File: config.mk
export PLATFORM = ihp-sg13g2
export DESIGN_NAME = bit_serial_adder_flat
export DESIGN_NICKNAME = d
export VERILOG_FILES = /design/src/rtl/bit_serial_adder_if.sv /design/src/rtl/bit_serial_adder.sv /design/src/flat_wrapper.sv
export SDC_FILE = /design/constraint.sdc
export NUM_CORES = 1
export LEC_CHECK = 0
export BUFFER_PORTS_ARGS = -buffer_cell sg13g2_buf_4
export CORE_MARGIN = 20
export CORE_UTILIZATION = 40
export DETAILED_ROUTE_END_ITERATION = 10
export SYNTH_ARGS = -nofsm -noshare
export SYNTH_HDL_FRONTEND = slang
export SYNTH_SLANG_ARGS = --single-unit
File: constraint.sdc
create_clock -name clk -period 1.5 [get_ports clk]
set_input_delay 0.075 -clock clk [delete_from_list [all_inputs] [get_ports clk]]
set_output_delay 0.075 -clock clk [all_outputs]
set_load 0.05 [all_outputs]
File: src/rtl/bit_serial_adder_if.sv
// Handshake and operand/result bundle between a controller and bit_serial_adder.
interface bit_serial_adder_if #(
  parameter int WIDTH = 8
);
  logic             start;
  logic [WIDTH-1:0] a;
  logic [WIDTH-1:0] b;
  logic             cin;
  logic             busy;
  logic             done;
  logic [WIDTH-1:0] sum;
  logic             cout;

  modport master (
    output start, a, b, cin,
    input  busy, done, sum, cout
  );

  modport slave (
    input  start, a, b, cin,
    output busy, done, sum, cout
  );
endinterface

File: src/rtl/bit_serial_adder.sv
// Bit-serial adder: one full-adder cell plus a carry flop, LSB first,
// one operand bit per clock.
//
// state | meaning
// IDLE  | waiting for start; sum/cout hold the last result
// ADD   | shifting one bit pair per clock through the full adder
// DONE  | one-cycle result-valid pulse, then back to IDLE
module bit_serial_adder #(
  parameter int WIDTH = 8
) (
  input  logic              clk,
  input  logic              rst,
  bit_serial_adder_if.slave bus
);
  localparam int CW = (WIDTH > 2) ? $clog2(WIDTH) : 1;
  localparam logic [CW-1:0] LAST = CW'(WIDTH - 1);

  localparam logic [1:0] IDLE = 2'd0;
  localparam logic [1:0] ADD  = 2'd1;
  localparam logic [1:0] DONE = 2'd2;

  logic [1:0]       state;
  logic [WIDTH-1:0] a_sr;
  logic [WIDTH-1:0] b_sr;
  logic [WIDTH-1:0] sum_r;
  logic             carry;
  logic             cout_r;
  logic [CW-1:0]    count;

  logic fa_s;
  logic fa_co;

  // Full-adder cell on the current LSBs and the registered carry.
  always_comb begin
    fa_s  = a_sr[0] ^ b_sr[0] ^ carry;
    fa_co = (a_sr[0] & b_sr[0]) | (carry & (a_sr[0] ^ b_sr[0]));
  end

  // Sequencer, operand shifters, carry flop and result registers.
  always_ff @(posedge clk) begin
    if (rst) begin
      state  <= IDLE;
      a_sr   <= '0;
      b_sr   <= '0;
      sum_r  <= '0;
      carry  <= 1'b0;
      cout_r <= 1'b0;
      count  <= '0;
    end else begin
      case (state)
        IDLE: begin
          if (bus.start) begin
            a_sr  <= bus.a;
            b_sr  <= bus.b;
            carry <= bus.cin;
            sum_r <= '0;
            count <= '0;
            state <= ADD;
          end
        end
        ADD: begin
          carry <= fa_co;
          sum_r <= {fa_s, sum_r[WIDTH-1:1]};
          a_sr  <= {1'b0, a_sr[WIDTH-1:1]};
          b_sr  <= {1'b0, b_sr[WIDTH-1:1]};
          if (count == LAST) begin
            // Wrap rather than increment so count never passes WIDTH-1.
            count  <= '0;
            cout_r <= fa_co;
            state  <= DONE;
          end else begin
            count <= count + 1'b1;
          end
        end
        DONE: begin
          state <= IDLE;
        end
        default: begin
          state <= IDLE;
        end
      endcase
    end
  end

  // Status is decoded from registered state only.
  always_comb begin
    bus.busy = (state == ADD);
    bus.done = (state == DONE);
    bus.sum  = sum_r;
    bus.cout = cout_r;
  end
endmodule

File: src/flat_wrapper.sv
// flat-port wrapper written by rule: the top's interface ports become plain ports
module bit_serial_adder_flat 
#(
  parameter int WIDTH = 8
)
  (clk, rst, bus_start, bus_a, bus_b, bus_cin, bus_busy, bus_done, bus_sum, bus_cout);
  bit_serial_adder_if #(.WIDTH(WIDTH)) bus_i ();
  input  logic clk;
  input  logic rst;
  input wire logic [$bits(bus_i.start)-1:0] bus_start;
  input wire logic [$bits(bus_i.a)-1:0] bus_a;
  input wire logic [$bits(bus_i.b)-1:0] bus_b;
  input wire logic [$bits(bus_i.cin)-1:0] bus_cin;
  output wire logic [$bits(bus_i.busy)-1:0] bus_busy;
  output wire logic [$bits(bus_i.done)-1:0] bus_done;
  output wire logic [$bits(bus_i.sum)-1:0] bus_sum;
  output wire logic [$bits(bus_i.cout)-1:0] bus_cout;
  assign bus_i.start = bus_start;
  assign bus_i.a = bus_a;
  assign bus_i.b = bus_b;
  assign bus_i.cin = bus_cin;
  assign bus_busy = bus_i.busy;
  assign bus_done = bus_i.done;
  assign bus_sum = bus_i.sum;
  assign bus_cout = bus_i.cout;
  bit_serial_adder #(.WIDTH(WIDTH)) u_core (.clk(clk), .rst(rst), .bus(bus_i));
endmodule
* Word level (Yosys, flattened, before mapping)
Cells that the tools add are included.
** Storage, ports and cells
- Output and inout bits :: 11
- Input bits :: 20
- Bits in registers :: 31
** Cells by class
- Bitwise gates (word level) :: 5
- Add/subtract/negate cells :: 1
- Multiplexer cells :: 14
- Reduce and logical (&&, ||, !) cells :: 5
- Equal/unequal tests :: 5
** Operator list (count)
- 8-bit one-hot mux with 2 select lines :: 3
- 8-bit two-way mux :: 3
- 3-bit two-way mux :: 2
- 3-bit one-hot mux with 2 select lines :: 1
- 2-bit AND reduction :: 3
- 2-bit two-way mux :: 2
- 2-bit one-hot mux with 2 select lines :: 1
- 3-bit by 1-bit adder with 3-bit output, second input constant :: 1
- 3-bit == test, second input constant :: 1
- 1-bit AND :: 2
- 2-bit by 1-bit == test with 1-bit output, second input constant :: 1
- 2-bit == test, second input constant :: 1
- 2-bit logical NOT :: 1
- 2-bit by 1-bit != test with 1-bit output, second input constant :: 1
- 2-bit != test, second input constant :: 1
- 1-bit one-hot mux with 2 select lines :: 1
- 2-bit nonzero test :: 1
- 1-bit XOR :: 2
- 1-bit two-way mux :: 1
- 1-bit OR :: 1

* Depth between registers and ports, before layout
Gate-level depths: netlist (run 1).
- Depth after elaboration :: 4
- Gate-level depth with buffers :: 6

* Worst setup path before layout (run 1)
No wires, ideal clock.
- Path type :: flip-flop to flip-flop
- From :: register u_core.state[1]
- To :: register u_core.count[2]
- Cell stages (with the launch flop) :: 7
- Buffers on the path :: 2
- Slack :: 0.650 ns
- Arrival :: 0.724 ns
- Data required time :: 1.374 ns
- Cells stage by stage :: dfrbpq_1 nand2b_2 buf_8 inv_16 buf_16 nand4_1 a21oi_1
** Between the ends
- Longest elaborated chain between the ends :: 3
- Elaborated cells between the ends (all ways) :: 6
- Classes of those cells :: eq/ne: 2; mux: 1; reduce/logical: 3
** Ends and longest elaborated chain
- start, declared :: line bit_serial_adder.sv:22 : logic [1:0] state;
- start signal, assigned :: line bit_serial_adder.sv:42 : state <= IDLE;
- start signal, assigned :: line bit_serial_adder.sv:58 : state <= ADD;
- start signal, assigned :: line bit_serial_adder.sv:70 : state <= DONE;
- 2-bit by 1-bit == test with 1-bit output (*)
- via bus_busy :: line flat_wrapper.sv:14 : output wire logic [$bits(bus_i.busy)-1:0] bus_busy;
- 2-bit nonzero test (no source line)
- 2-bit AND reduction (no source line)
- end signal, assigned :: line bit_serial_adder.sv:72 : count <= count + 1'b1;
- end, declared :: line bit_serial_adder.sv:28 : logic [CW-1:0] count;
Mark *: on every way through the listed nets, which the timed path passes. The rest lies on a longest branch.
A chain may end at the register's enable or synchronous reset.

* Worst setup path after layout (run 1)
- From :: register u_core.state[0]
- To :: register u_core.b_sr[3]
** Between the ends
- Longest elaborated chain between the ends :: 3
- Elaborated cells between the ends (all ways) :: 6
- Classes of those cells :: eq/ne: 2; mux: 1; reduce/logical: 3
** Ends and longest elaborated chain
- 2-bit by 1-bit == test with 1-bit output / 2-bit logical NOT (equally long branches) :: line bit_serial_adder.sv:50 : case (state)
- 2-bit nonzero test (no source line) / 2-bit != test (equally long branches)
- 2-bit AND reduction (no source line)
- end signal, assigned :: line bit_serial_adder.sv:54 : b_sr <= bus.b;
- end signal, assigned :: line bit_serial_adder.sv:65 : b_sr <= {1'b0, b_sr[WIDTH-1:1]};
- end, declared :: line bit_serial_adder.sv:24 : logic [WIDTH-1:0] b_sr;
Parallel ways exist; a longest one is shown, timed or not.

==> impl_summary.txt, run 1 <==
----------------------------------------------------
[Worst setup path]
  Largest stage delay on the critical path ... 0.33 ns
  Type of origin of the critical path ... flip-flop
  Ordered cell list for the critical path ... o21ai_1 -> buf_1 -> a21oi_2 -> a221oi_1
  Delay-heaviest family, CP ... compound AO/OA/AOI/OAI gates
  Required time of the critical path ... 1.57 ns
  Worst Path Max Fanout ... 8
  Bufs and invs on worst path ... 1
  Critical Path End Type ... flip-flop
  Worst Path Arrival ... 1.26 ns
  Cell with the largest stage delay on the worst path ... sg13g2_o21ai_1
  Critical setup path kind ... reg2reg

[CTS]
  Clock latency of the later-clocked register in the worst-skew pair ... 0.22 ns
  Hold-fix buffer count after cts ... 1
  Root Buffer Master ... sg13g2_buf_4
  Worst-path clk slew ... 0.04 ns
  CTS sink count ... 31
  Number of H-tree levels ... 3
  TritonCTS clock tree ... built
  Number of setup buffers added after CTS ... 0
  CTS Buf Count ... 9
  Count of cells resized by post-cts repair ... 0
  Max clock buf depth ... 2

[Logic synthesis]
  Share of synthesized area occupied by flip-flops and latches ... 0.527
  Predominant post-synthesis flop cell ... sg13g2_dfrbpq_1
  Cell area after technology mapping ... 0.00288 mm²
  Cell types occupying the most area after synthesis ... sg13g2_dfrbpq_1, sg13g2_a221oi_1, sg13g2_a21oi_2, sg13g2_nand2_1, sg13g2_nor2_1
  #FFs+latches synth ... 31
  Number of cells produced by synthesis ... 157
  Warning count from the yosys run ... 1
  Distinct cell type count of the synthesized netlist ... 24
  Top-area cell type share of the netlist area ... 0.527
  Area leader, netlist ... sg13g2_dfrbpq_1
  Average cell area after synthesis ... 18.3 µm²

[Layout]
  Layout cell share with drive strength beyond 1 ... 0.236
  Area overhead of the layout relative to synthesis ... 24.1%
  Number of nets in the final layout ... 254
  Storage element area ... 0.00152 mm²
  Antenna diodes ... 0
  Filler cell count in the final layout ... 383
  Multi-input gate area ... 978 µm²

[GRT]
  Number of global-route vias before repair ... 1354
  Number of antenna violations at the first check in global routing ... 0
  Pin count of the biggest net entering global routing ... 9
  Grt ovf ... 0
  First-pass GRT wire length ... 8350 µm
  Overall track demand over capacity in global routing ... 0.0491

[Detailed routing]
  Via count ... 1275
  Post-detailed-route wirelength per cell ... 22.0 µm
  Drc violations ... 0
  DRT iter0 DRCs ... 70
  Post-DR vias/cell ... 5.47
  Number of iterations in the first detailed-routing pass ... 4
  Aggregate routed wire length ... 5120 µm
  Remaining antenna violation count ... 0

[STA]
  Final critical-path required period ... 1.19 ns
  Relative slew slack ... 0.858
  Max-fanout violation count ... 0
  Worst-margin pin slew ... 0.356 ns
  Layout Skew ... 0.00406 ns
  Sum of negative setup slack ... 0 ns
  Total count of hold-check failures in the final report ... 0
  Count of pins over their slew limit ... 0
  Final count of negative-setup-slack endpoints ... 0
  Unrepaired setup endpoints after global routing ... false
  Post-route clock period utilization ... 0.791
  Maximum achievable frequency ... 0.843 GHz

[Power and ir drop]
  Leak Pwr ... 214 nW
  Pwr/cell area ... 492 mW/mm²
  VDD IR max ... 4.13 mV
  Final Power ... 1.76 mW

[Placement]
  Final Wtd Congestion ... 0.485
  Number of input and output port buffers inserted ... 30
  HPWL after detailed placement ... 4070 µm

[Floorplan]
  Horizontal die dimension ... 125 µm
  Total number of tap cells ... 0
  Vertical extent of the die ... 125 µm
  Core region area ... 0.00671 mm²
  Count of standard-cell rows ... 21
  I/O pin cnt ... 31
  Starting Density ... 0.429
  Die area ... 0.0156 mm²

[Outcome]
  Run status ... finished, final reports clean

[Flow run]
  Max-cap viol count ... 0

[Hold path]
  Hold Path Class ... in2reg

----------------------------------------------------
## synthesized netlist by cell type, types with 3 or more instances
| cell type | count |
|---|---|
| sg13g2_a22oi_1 | 9 |
| sg13g2_buf_1 | 3 |
| sg13g2_dfrbpq_1 | 31 |
| sg13g2_inv_1 | 18 |
| sg13g2_a221oi_1 | 14 |
| sg13g2_nand2_1 | 16 |
| sg13g2_buf_8 | 3 |
| sg13g2_o21ai_1 | 3 |
| sg13g2_a21oi_1 | 11 |
| sg13g2_nand3_1 | 3 |
| sg13g2_nor2_1 | 15 |
| sg13g2_a21oi_2 | 12 |
| sg13g2_buf_4 | 3 |
## power by group
part           switching [mW]  internal [mW]
sequential             0.0216           1.17
clock                   0.182          0.221
combinational          0.0942         0.0717
total                   0.298           1.46
## state kept, by name (all words and copies together), names as in the netlist
register	count
u_core.a_sr	8
u_core.b_sr	8
u_core.bus.cout	1
u_core.bus.sum	8
u_core.carry	1
u_core.count	3
u_core.state	2
## stage by stage
stage / util / std cells / area, µm² / setup slack (ns) / hold WS, ns
4_1_cts: 0.533 / 233 / 3570 / 0.295 / 0.0201
3_3_place_gp: 0.510 / 222 / 3420 / 0.356 / 0.231
3_5_place_dp: 0.510 / 222 / 3420 / 0.311 / 0.231
2_1_floorplan: - / 187 / 3100 / 0.650 / 0.136
6_report: 0.533 / 233 / 3570 / 0.314 / 0.0338
5_1_grt: 0.533 / 233 / 3570 / 0.192 / 0.0129
## layer usage
| metal | share of wire | routed length (µm) | vias up | global-route usage |
|---|---|---|---|---|
| Metal1 | - | - | 696 | - |
| Metal2 | 0.56 | 2870 | 564 | 0.126 |
| Metal3 | 0.43 | 2200 | 15 | 0.0769 |
| Metal4 | 0.010 | 51 | 0 | 0 |
| Metal5 | 0 | 0 | - | 0 |
## kinds of logic after synthesis
group | count (synthesis) | share of synthesized area
AOI/OAI and AO/OA | 49 | 0.209
xor gates and xnor gates | 2 | 0.0101
buffers and inverters | 32 | 0.130
DFF | 31 | 0.527
muxes | 1 | 0.00630
other | 1 | 0.00252
and+or+nand+nor | 41 | 0.114
## cells in the final DEF (no fill, tap or decap), types with 3 or more instances in the layout
| cell | instances |
|---|---|
| sg13g2_a221oi_1 | 14 |
| sg13g2_buf_1 | 16 |
| sg13g2_nand3_1 | 3 |
| sg13g2_tiehi | 31 |
| sg13g2_dfrbpq_1 | 31 |
| sg13g2_a22oi_1 | 9 |
| sg13g2_nor2_1 | 15 |
| sg13g2_a21oi_1 | 11 |
| sg13g2_a21oi_2 | 12 |
| sg13g2_buf_4 | 39 |
| sg13g2_o21ai_1 | 3 |
| sg13g2_inv_1 | 19 |
| sg13g2_nand2_1 | 16 |
## layout make-up
| type | instances | share of cell area |
|---|---|---|
| clock buffers | 9 | 0.0365 |
| clock inverters | 1 | 0.00152 |
| inverters | 20 | 0.0391 |
| multi-input cells | 93 | 0.274 |
| flip-flops and latches | 31 | 0.425 |
| tie cells | 31 | 0.0629 |
| repair buffers | 48 | 0.161 |
## worst register-to-register path, stage delays in order (launching register included)
cell             delay [ns]
sg13g2_dfrbpq_1        0.24
sg13g2_o21ai_1         0.33
sg13g2_buf_1           0.27
sg13g2_a21oi_2         0.06
sg13g2_a221oi_1        0.15
## final timing paths
check                       start             end  slack, ns  cells after the start
hold / removal           bus_b[1]  u_core.b_sr[1]       0.03                      3
hold reg to reg    u_core.a_sr[1]  u_core.a_sr[1]       0.31                      2
setup / recovery  u_core.state[0]  u_core.b_sr[3]       0.31                      4
setup reg to reg  u_core.state[0]  u_core.b_sr[3]       0.31                      4
Note: power is estimated with default switching activity, not from simulation.
==> inputs of run 2 (changes only) <==
Settings changed: ABC_AREA set to 1.
Clock period 1.5 ns to 1 ns, I/O delays scaled along.
==> run 2 against run 1 <==
Routed wire length is 2.4% lower. Count of clock-buffer cells in the layout stayed put. Via count is 1.0% higher. Flip-flop and latch count stayed put. First-iteration DRC count is 50% higher. Cell area is 1.4% lower. Register-to-register slack worse by 0.22 ns. Synthesized cell count is 3.2% higher. Sequential power is 50% higher. Clock skew is 0.0016 ns lower. Sequential share of layout area is 0.61 points higher. Utilization is 4.2 points higher.
==> impl_summary.txt, run 2 <==
----------------------------------------------------
[CTS]
  Root Buffer Master ... sg13g2_buf_4
  Max clock buf depth ... 2 (unchanged)
  Worst-path clk slew ... 0.04 ns (about the same)
  Clock latency of the later-clocked register in the worst-skew pair ... 0.22 ns (about the same)
  TritonCTS clock tree ... built
  CTS sink count ... 31 (unchanged)
  Number of H-tree levels ... 3 (unchanged)
  CTS Buf Count ... 9 (unchanged)

[Power and ir drop]
  VDD IR max ... 13.6 mV (+230%)
  Pwr/cell area ... 758 mW/mm² (+54%)
  Leak Pwr ... 183 nW (-14%)

[Layout]
  Most common cell after layout, fill and taps aside ... sg13g2_buf_4
  Antenna diodes ... 0 (unchanged)
  Number of standard cells in the layout, taps in and fillers out ... 242 (+3.9%)
  Commonest cells after routing, fill and taps aside ... sg13g2_buf_4, sg13g2_a21oi_1, sg13g2_dfrbpq_1, sg13g2_tiehi
  Area overhead of the layout relative to synthesis ... 32.7%
  Number of nets in the final layout ... 263 (+3.5%)
  Final cell area excluding filler cells ... 0.00352 mm² (-1.4%)
  Filler cell count in the final layout ... 333 (-13%)
  Layout cell share with drive strength beyond 1 ... 0.207 (-0.0294)

[Floorplan]
  Starting Density ... 0.433 (+0.00346)
  Total number of tap cells ... 0 (unchanged)
  Die area ... 0.0148 mm² (-5.3%)
  Horizontal die dimension ... 121 µm (-2.7%)
  Core region area ... 0.00613 mm² (-8.5%)
  Vertical extent of the die ... 121 µm (-2.7%)
  Count of standard-cell rows ... 20 (-4.8%)
  I/O pin cnt ... 31 (unchanged)

[Logic synthesis]
  Top-area cell type share of the netlist area ... 0.572 (+0.0447)
  Distinct cell type count of the synthesized netlist ... 17 (-29%)
  Area leader, netlist ... sg13g2_dfrbpq_1
  Cell area after technology mapping ... 0.00265 mm² (-7.8%)
  Number of cells produced by synthesis ... 162 (+3.2%)
  Synth cell count leaders ... sg13g2_a21oi_1, sg13g2_dfrbpq_1, sg13g2_nor2_1, sg13g2_o21ai_1, sg13g2_nor2b_1
  Average cell area after synthesis ... 16.4 µm² (-11%)
  Cell with the most instances after synthesis ... sg13g2_a21oi_1
  Predominant post-synthesis flop cell ... sg13g2_dfrbpq_1
  Cell types occupying the most area after synthesis ... sg13g2_dfrbpq_1, sg13g2_a21oi_1, sg13g2_o21ai_1, sg13g2_nor2b_1, sg13g2_nor2_1
  #FFs+latches synth ... 31 (unchanged)
  Share of synthesized area occupied by flip-flops and latches ... 0.572 (+0.0447)
  Warning count from the yosys run ... 1 (unchanged)

[Detailed routing]
  Drc violations ... 0 (unchanged)
  Top layer in use ... Metal4
  Post-DR vias/cell ... 5.32 (-2.7%)
  Number of iterations in the first detailed-routing pass ... 4 (unchanged)
  Total length of routed Metal3 wires ... 2090 µm (-4.9%)
  DRT iter0 DRCs ... 105 (+50%)
  Aggregate routed wire length ... 5000 µm (-2.4%)
  Via count ... 1288 (+1.0%)
  Detailed-routing wirelength on Metal2 ... 2800 µm (-2.4%)
  Post-detailed-route wirelength per cell ... 20.6 µm (-6.1%)
  Detailed-routed wire length on Metal4 ... 102 µm (+100%)
  Remaining antenna violation count ... 0 (unchanged)

[STA]
  Worst-margin pin slew ... 0.221 ns (-0.135 ns)
  Max-fanout violation count ... 0 (unchanged)
  Unrepaired setup endpoints after global routing ... true
  Layout Skew ... 0.00244 ns (-0.00161 ns)
  Final count of negative-setup-slack endpoints ... 0 (unchanged)
  Post-route clock period utilization ... 0.950
  Count of pins over their slew limit ... 0 (unchanged)
  Relative slew slack ... 0.912 (+0.0539)
  Total count of hold-check failures in the final report ... 0 (unchanged)
  Final critical-path required period ... 0.950 ns
  Maximum achievable frequency ... 1.05 GHz

[Worst setup path]
  Worst Path Arrival ... 0.90 ns (-0.36 ns)
  Depth of the worst register-to-register path ... 7 (+3)
  Required time of the critical path ... 0.95 ns (-0.62 ns)
  Bufs and invs on worst path ... 3 (+2)
  Largest stage delay on the critical path ... 0.21 ns (-0.12 ns)
  Worst Path Max Fanout ... 8 (unchanged)
  Worst path depth ... 4 (unchanged)
  Critical Path End Type ... output port
  Type of origin of the critical path ... flip-flop
  Cell with the largest stage delay on the worst path ... sg13g2_dfrbpq_1
  Critical setup path kind ... reg2out
  Delay-heaviest family, CP ... buffers and inverters
  Ordered cell list for the critical path ... inv_1 -> nor2_2 -> buf_2 -> buf_4

[GRT]
  Number of antenna violations at the first check in global routing ... 0 (unchanged)
  Number of global-route vias before repair ... 1315 (-2.9%)
  Grt ovf ... 0 (unchanged)
  First-pass GRT wire length ... 8030 µm (-3.9%)
  Overall track demand over capacity in global routing ... 0.0517 (+0.00254)
  Pin count of the biggest net entering global routing ... 9 (unchanged)

[Placement]
  Number of input and output port buffers inserted ... 30 (unchanged)
  Post-detailed-placement cell area ... 0.00332 mm² (-2.9%)
  Number of placed instances with taps included ... 229 (+3.2%)
  Final Wtd Congestion ... 0.488 (+0.76%)
  HPWL after detailed placement ... 3990 µm (-2.0%)

[Hold path]
  Hold Path Class ... in2reg
  Hold-critical path depth ... 3 (unchanged)

[Flow run]
  Max-cap viol count ... 0 (unchanged)

[Outcome]
  Run status ... finished, final reports clean

----------------------------------------------------
run 2: changes by cell type after synthesis, moves of 7 or more:
cell	previous run	this run
sg13g2_a21oi_1	11	33
sg13g2_a21oi_2	12	0
sg13g2_nor2b_1	0	16
sg13g2_nand2_1	16	8
sg13g2_a221oi_1	14	0
sg13g2_o21ai_1	3	18
sg13g2_inv_1	18	11
run 2: area by class of cell:
cell class,count,area [µm²],share of cell area
flip-flops and latches,31,1520,0.431
multi-input cells,109,963,0.273
repair buffers,50,619,0.176
tie cells,31,225,0.0639
clock buffers,9,131,0.0371
inverters,11,61.7,0.0175
clock inverters,1,5.44,0.00154
run 2: kinds of logic (layout without fill, tap and decap cells):
kind of cell    count (synthesis)  in the layout  synth area share
compound gates                 60             60             0.211
simple gates                   49             49             0.150
flops                          31             31             0.572
buf+inv                        21             71            0.0636
other cells                     1             31           0.00273
run 2: where the power goes:
group	internal [mW]	total [mW]	switching [mW]
clock network	0.331	0.619	0.288
logic	0.120	0.265	0.145
registers	1.76	1.79	0.0273
run 2: worst min-delay path, stage by stage:
cell and delay [ns]:
sg13g2_buf_4 0.06, sg13g2_o21ai_1 0.08, sg13g2_nor2_1 0.03
run 2: through the flow:
stage,utilization,hold WS [ns],TNS (ns),power (mW),setup slack (ns)
floorplan,-,0.103,0,1.96,0.199
global placement,0.542,0.222,0,2.04,0.0634
detailed placement,0.542,0.220,0,2.05,0.0560
CTS,0.572,0.0362,0,2.68,0.0482
global route,0.575,0.0345,-0.0423,2.77,-0.0339
finish,0.575,0.0415,0,2.67,0.0499
run 2: final timing paths:
kind	startpoint	endpoint	slack, ns
setup / recovery	u_core.state[0]	bus_busy	0.05
hold / removal	bus_cin	u_core.carry	0.04
setup reg to reg	u_core.state[0]	u_core.b_sr[2]	0.09
hold reg to reg	u_core.count[2]	u_core.count[2]	0.29
run 2: layer usage:
| metal | vias up | track usage |
|---|---|---|
| Metal4 | 0 | 0.000656 |
| Metal1 | 705 | - |
| Metal3 | 20 | 0.0780 |
| Metal2 | 563 | 0.135 |
| Metal5 | - | 0 |
run 2: what timing repair did:
action | in CTS | in global routing
pin swaps | 1 | 0
endpoints found under the hold margin | 4 | 0
gates resized for setup | 1 | 8
hold buffers | 1 | 0
setup buffers | 2 | 0
setup endpoints to repair | 1 | 15
==> inputs of run 3 (changes only) <==
==> constraint.sdc (replaced) <==
create_clock -name clk -period 1 [get_ports clk]
set_input_delay 0.2 -clock clk [delete_from_list [all_inputs] [get_ports clk]]
set_output_delay 0.2 -clock clk [all_outputs]
set_load 0.05 [all_outputs]
==> run 3 against run 2 <==
Non-clock buffer count fell by 2. Die area is the same. Register-to-register slack got worse by 0.03 ns. Sequential power hardly changed. Maximum frequency shrank 0.59%.
==> impl_summary.txt, run 3 (synthesized netlist as in run 2, its figures left out) <==
----------------------------------------------------
[Outcome]
  Run status ... finished, final reports clean

[Placement]
  Post-detailed-placement cell area ... 0.00335 mm² (+0.82%)
  Final Wtd Congestion ... 0.487 (-0.18%)
  DP Worst Slack ... 0.0114 ns (-0.0446 ns)
  Number of input and output port buffers inserted ... 30 (unchanged)
  HPWL after detailed placement ... 3770 µm (-5.5%)
  Number of placed instances with taps included ... 230 (+0.44%)

[Worst setup path]
  Crit path top cell by count ... sg13g2_buf_8
  Worst reg2reg setup slack ... 0.06 ns (-0.03 ns)
  Ordered cell list for the critical path ... inv_1 -> nor2_2 -> buf_8 -> buf_8
  Worst Path Max Fanout ... 8 (unchanged)
  Worst Path Arrival ... 0.76 ns (-0.14 ns)
  Delay-heaviest family, CP ... buffers and inverters
  Type of origin of the critical path ... flip-flop
  Cell with the largest stage delay on the worst path ... sg13g2_dfrbpq_1
  Depth of the worst register-to-register path ... 5 (-2)
  Critical setup path kind ... reg2out
  Reg2Reg Capture Point ... u_core.bus.sum[0]
  Required time of the critical path ... 0.80 ns (-0.15 ns)
  Critical Path End Type ... output port
  Startpoint of the worst register-to-register path ... u_core.state[0]
  Bufs and invs on worst path ... 3 (unchanged)
  Largest stage delay on the critical path ... 0.20 ns (about the same)

[GRT]
  Pin count of the biggest net entering global routing ... 9 (unchanged)
  Overall track demand over capacity in global routing ... 0.0484 (-0.00327)
  Number of antenna violations at the first check in global routing ... 0 (unchanged)
  Grt ovf ... 0 (unchanged)
  First-pass GRT wire length ... 7460 µm (-7.1%)
  Number of global-route vias before repair ... 1274 (-3.1%)

[Hold path]
  HP Start ... rst
  Hold Path Class ... in2reg
  Hold-critical path depth ... 2 (-1)
  Worst hold endpoint ... u_core.state[1]

[CTS]
  TritonCTS clock tree ... built
  CTS sink count ... 31 (unchanged)
  Number of H-tree levels ... 3 (unchanged)
  Max clock buf depth ... 2 (unchanged)
  Hold-fix buffer count after cts ... 0 (-1)
  Number of setup buffers added after CTS ... 0 (-2)
  Clock latency of the later-clocked register in the worst-skew pair ... 0.21 ns (about the same)
  Root Buffer Master ... sg13g2_buf_4
  CTS Buf Count ... 9 (unchanged)
  Worst-path clk slew ... 0.04 ns (about the same)

[Detailed routing]
  Number of iterations in the first detailed-routing pass ... 4 (unchanged)
  Remaining antenna violation count ... 0 (unchanged)
  Post-DR vias/cell ... 5.03 (-5.4%)
  Post-detailed-route wirelength per cell ... 19.7 µm (-4.6%)
  DRT iter0 DRCs ... 54 (-49%)
  Aggregate routed wire length ... 4730 µm (-5.4%)
  Drc violations ... 0 (unchanged)
  Via count ... 1208 (-6.2%)

[Layout]
  Commonest cells after routing, fill and taps aside ... sg13g2_buf_4, sg13g2_a21oi_1, sg13g2_dfrbpq_1, sg13g2_tiehi
  Final cell area excluding filler cells ... 0.00351 mm² (-0.31%)
  Antenna diodes ... 0 (unchanged)
  Most common cell after layout, fill and taps aside ... sg13g2_buf_4
  Number of nets in the final layout ... 261 (-0.76%)
  Area overhead of the layout relative to synthesis ... 32.3%
  Number of standard cells in the layout, taps in and fillers out ... 240 (-0.83%)
  Layout cell share with drive strength beyond 1 ... 0.196 (-0.0108)

[Floorplan]
  Core region area ... 0.00613 mm² (unchanged)
  Vertical extent of the die ... 121 µm (unchanged)
  Starting Density ... 0.433 (unchanged)
  Die area ... 0.0148 mm² (unchanged)
  Count of standard-cell rows ... 20 (unchanged)
  Total number of tap cells ... 0 (unchanged)
  Horizontal die dimension ... 121 µm (unchanged)
  I/O pin cnt ... 31 (unchanged)

[STA]
  Maximum achievable frequency ... 1.05 GHz (-0.59%)
  Sum of negative setup slack ... 0 ns (unchanged)
  Unrepaired setup endpoints after global routing ... true
  Worst-margin pin slew ... 0.199 ns (-0.0217 ns)
  Count of pins over their slew limit ... 0 (unchanged)
  Relative slew slack ... 0.921 (+0.00865)
  Total count of hold-check failures in the final report ... 0 (unchanged)
  Post-route clock period utilization ... 0.956 (+0.00563)
  Final count of negative-setup-slack endpoints ... 0 (unchanged)
  Layout Skew ... 0.00416 ns (+0.00171 ns)
  Worst Setup Slack, final ... 0.0442 ns (-0.00563 ns)
  Max-fanout violation count ... 0 (unchanged)
  Final critical-path required period ... 0.956 ns (+0.00563 ns)

[Power and ir drop]
  Pwr/cell area ... 757 mW/mm² (-0.15%)
  VDD IR max ... 6.40 mV (-53%)
  Leak Pwr ... 177 nW (-3.5%)
  Final Power ... 2.66 mW (-0.46%)

[Flow run]
  Max-cap viol count ... 0 (unchanged)

----------------------------------------------------
## run 3: changes by cell type in the layout (fill, tap and decap cells not counted), sizes merged
| cell | delta |
|---|---|
| dlygate4sd3 | -1 |
| buf | -1 |
## run 3: where the power goes
group	total (mW)	switching (mW)	internal, mW
registers	1.79	0.0262	1.76
clock network	0.612	0.281	0.331
logic	0.261	0.141	0.120
## run 3: worst max path at each step
stage,endpoint,cells past startpoint,from,slack [ns]
5_1_grt,bus_busy,4,u_core.state[0],-0.02
6_report,bus_busy,4,u_core.state[0],0.04
3_3_place_gp,u_core.bus.sum[0],6,bus_start,0.07
4_1_cts,bus_busy,4,u_core.state[0],0.005
3_5_place_dp,u_core.bus.sum[7],6,bus_start,0.01
2_1_floorplan,u_core.bus.sum[7],6,u_core.state[0],0.20
## run 3: cell type report
type	instances	area (µm²)
clock buffers	9	131
clock inverters	1	5.44
fillers	369	2620
inverters	11	59.9
multi-input cells	109	960
flip-flops and latches	31	1520
tie cells	31	225
repair buffers	48	613
## run 3: per-stage QoR
stage / util / hold slack, ns
5_1_grt: 0.573 / 0.119
2_1_floorplan: - / 0.253
3_5_place_dp: 0.546 / 0.287
6_report: 0.573 / 0.143
3_3_place_gp: 0.546 / 0.274
4_1_cts: 0.571 / 0.132
## run 3: timing repair
action,CTS,global route
cloned,0,0
endpoints found under the setup margin,1,2
resized for setup,3,2
## run 3: worst reg2reg max path, stage by stage, from the launching register on
cell and delay [ns]:
sg13g2_dfrbpq_1 0.19, sg13g2_o21ai_1 0.14, sg13g2_buf_1 0.14, sg13g2_buf_1 0.18
sg13g2_a22oi_1 0.09, sg13g2_nor2_1 0.07
## run 3: per-layer routing
layer / vias up / track usage / routed length, µm
Metal4: 0 / 0 / 21
Metal5: - / 0 / 0
Metal2: 505 / 0.121 / 2730
Metal1: 695 / - / -
Metal3: 8 / 0.0775 / 1970
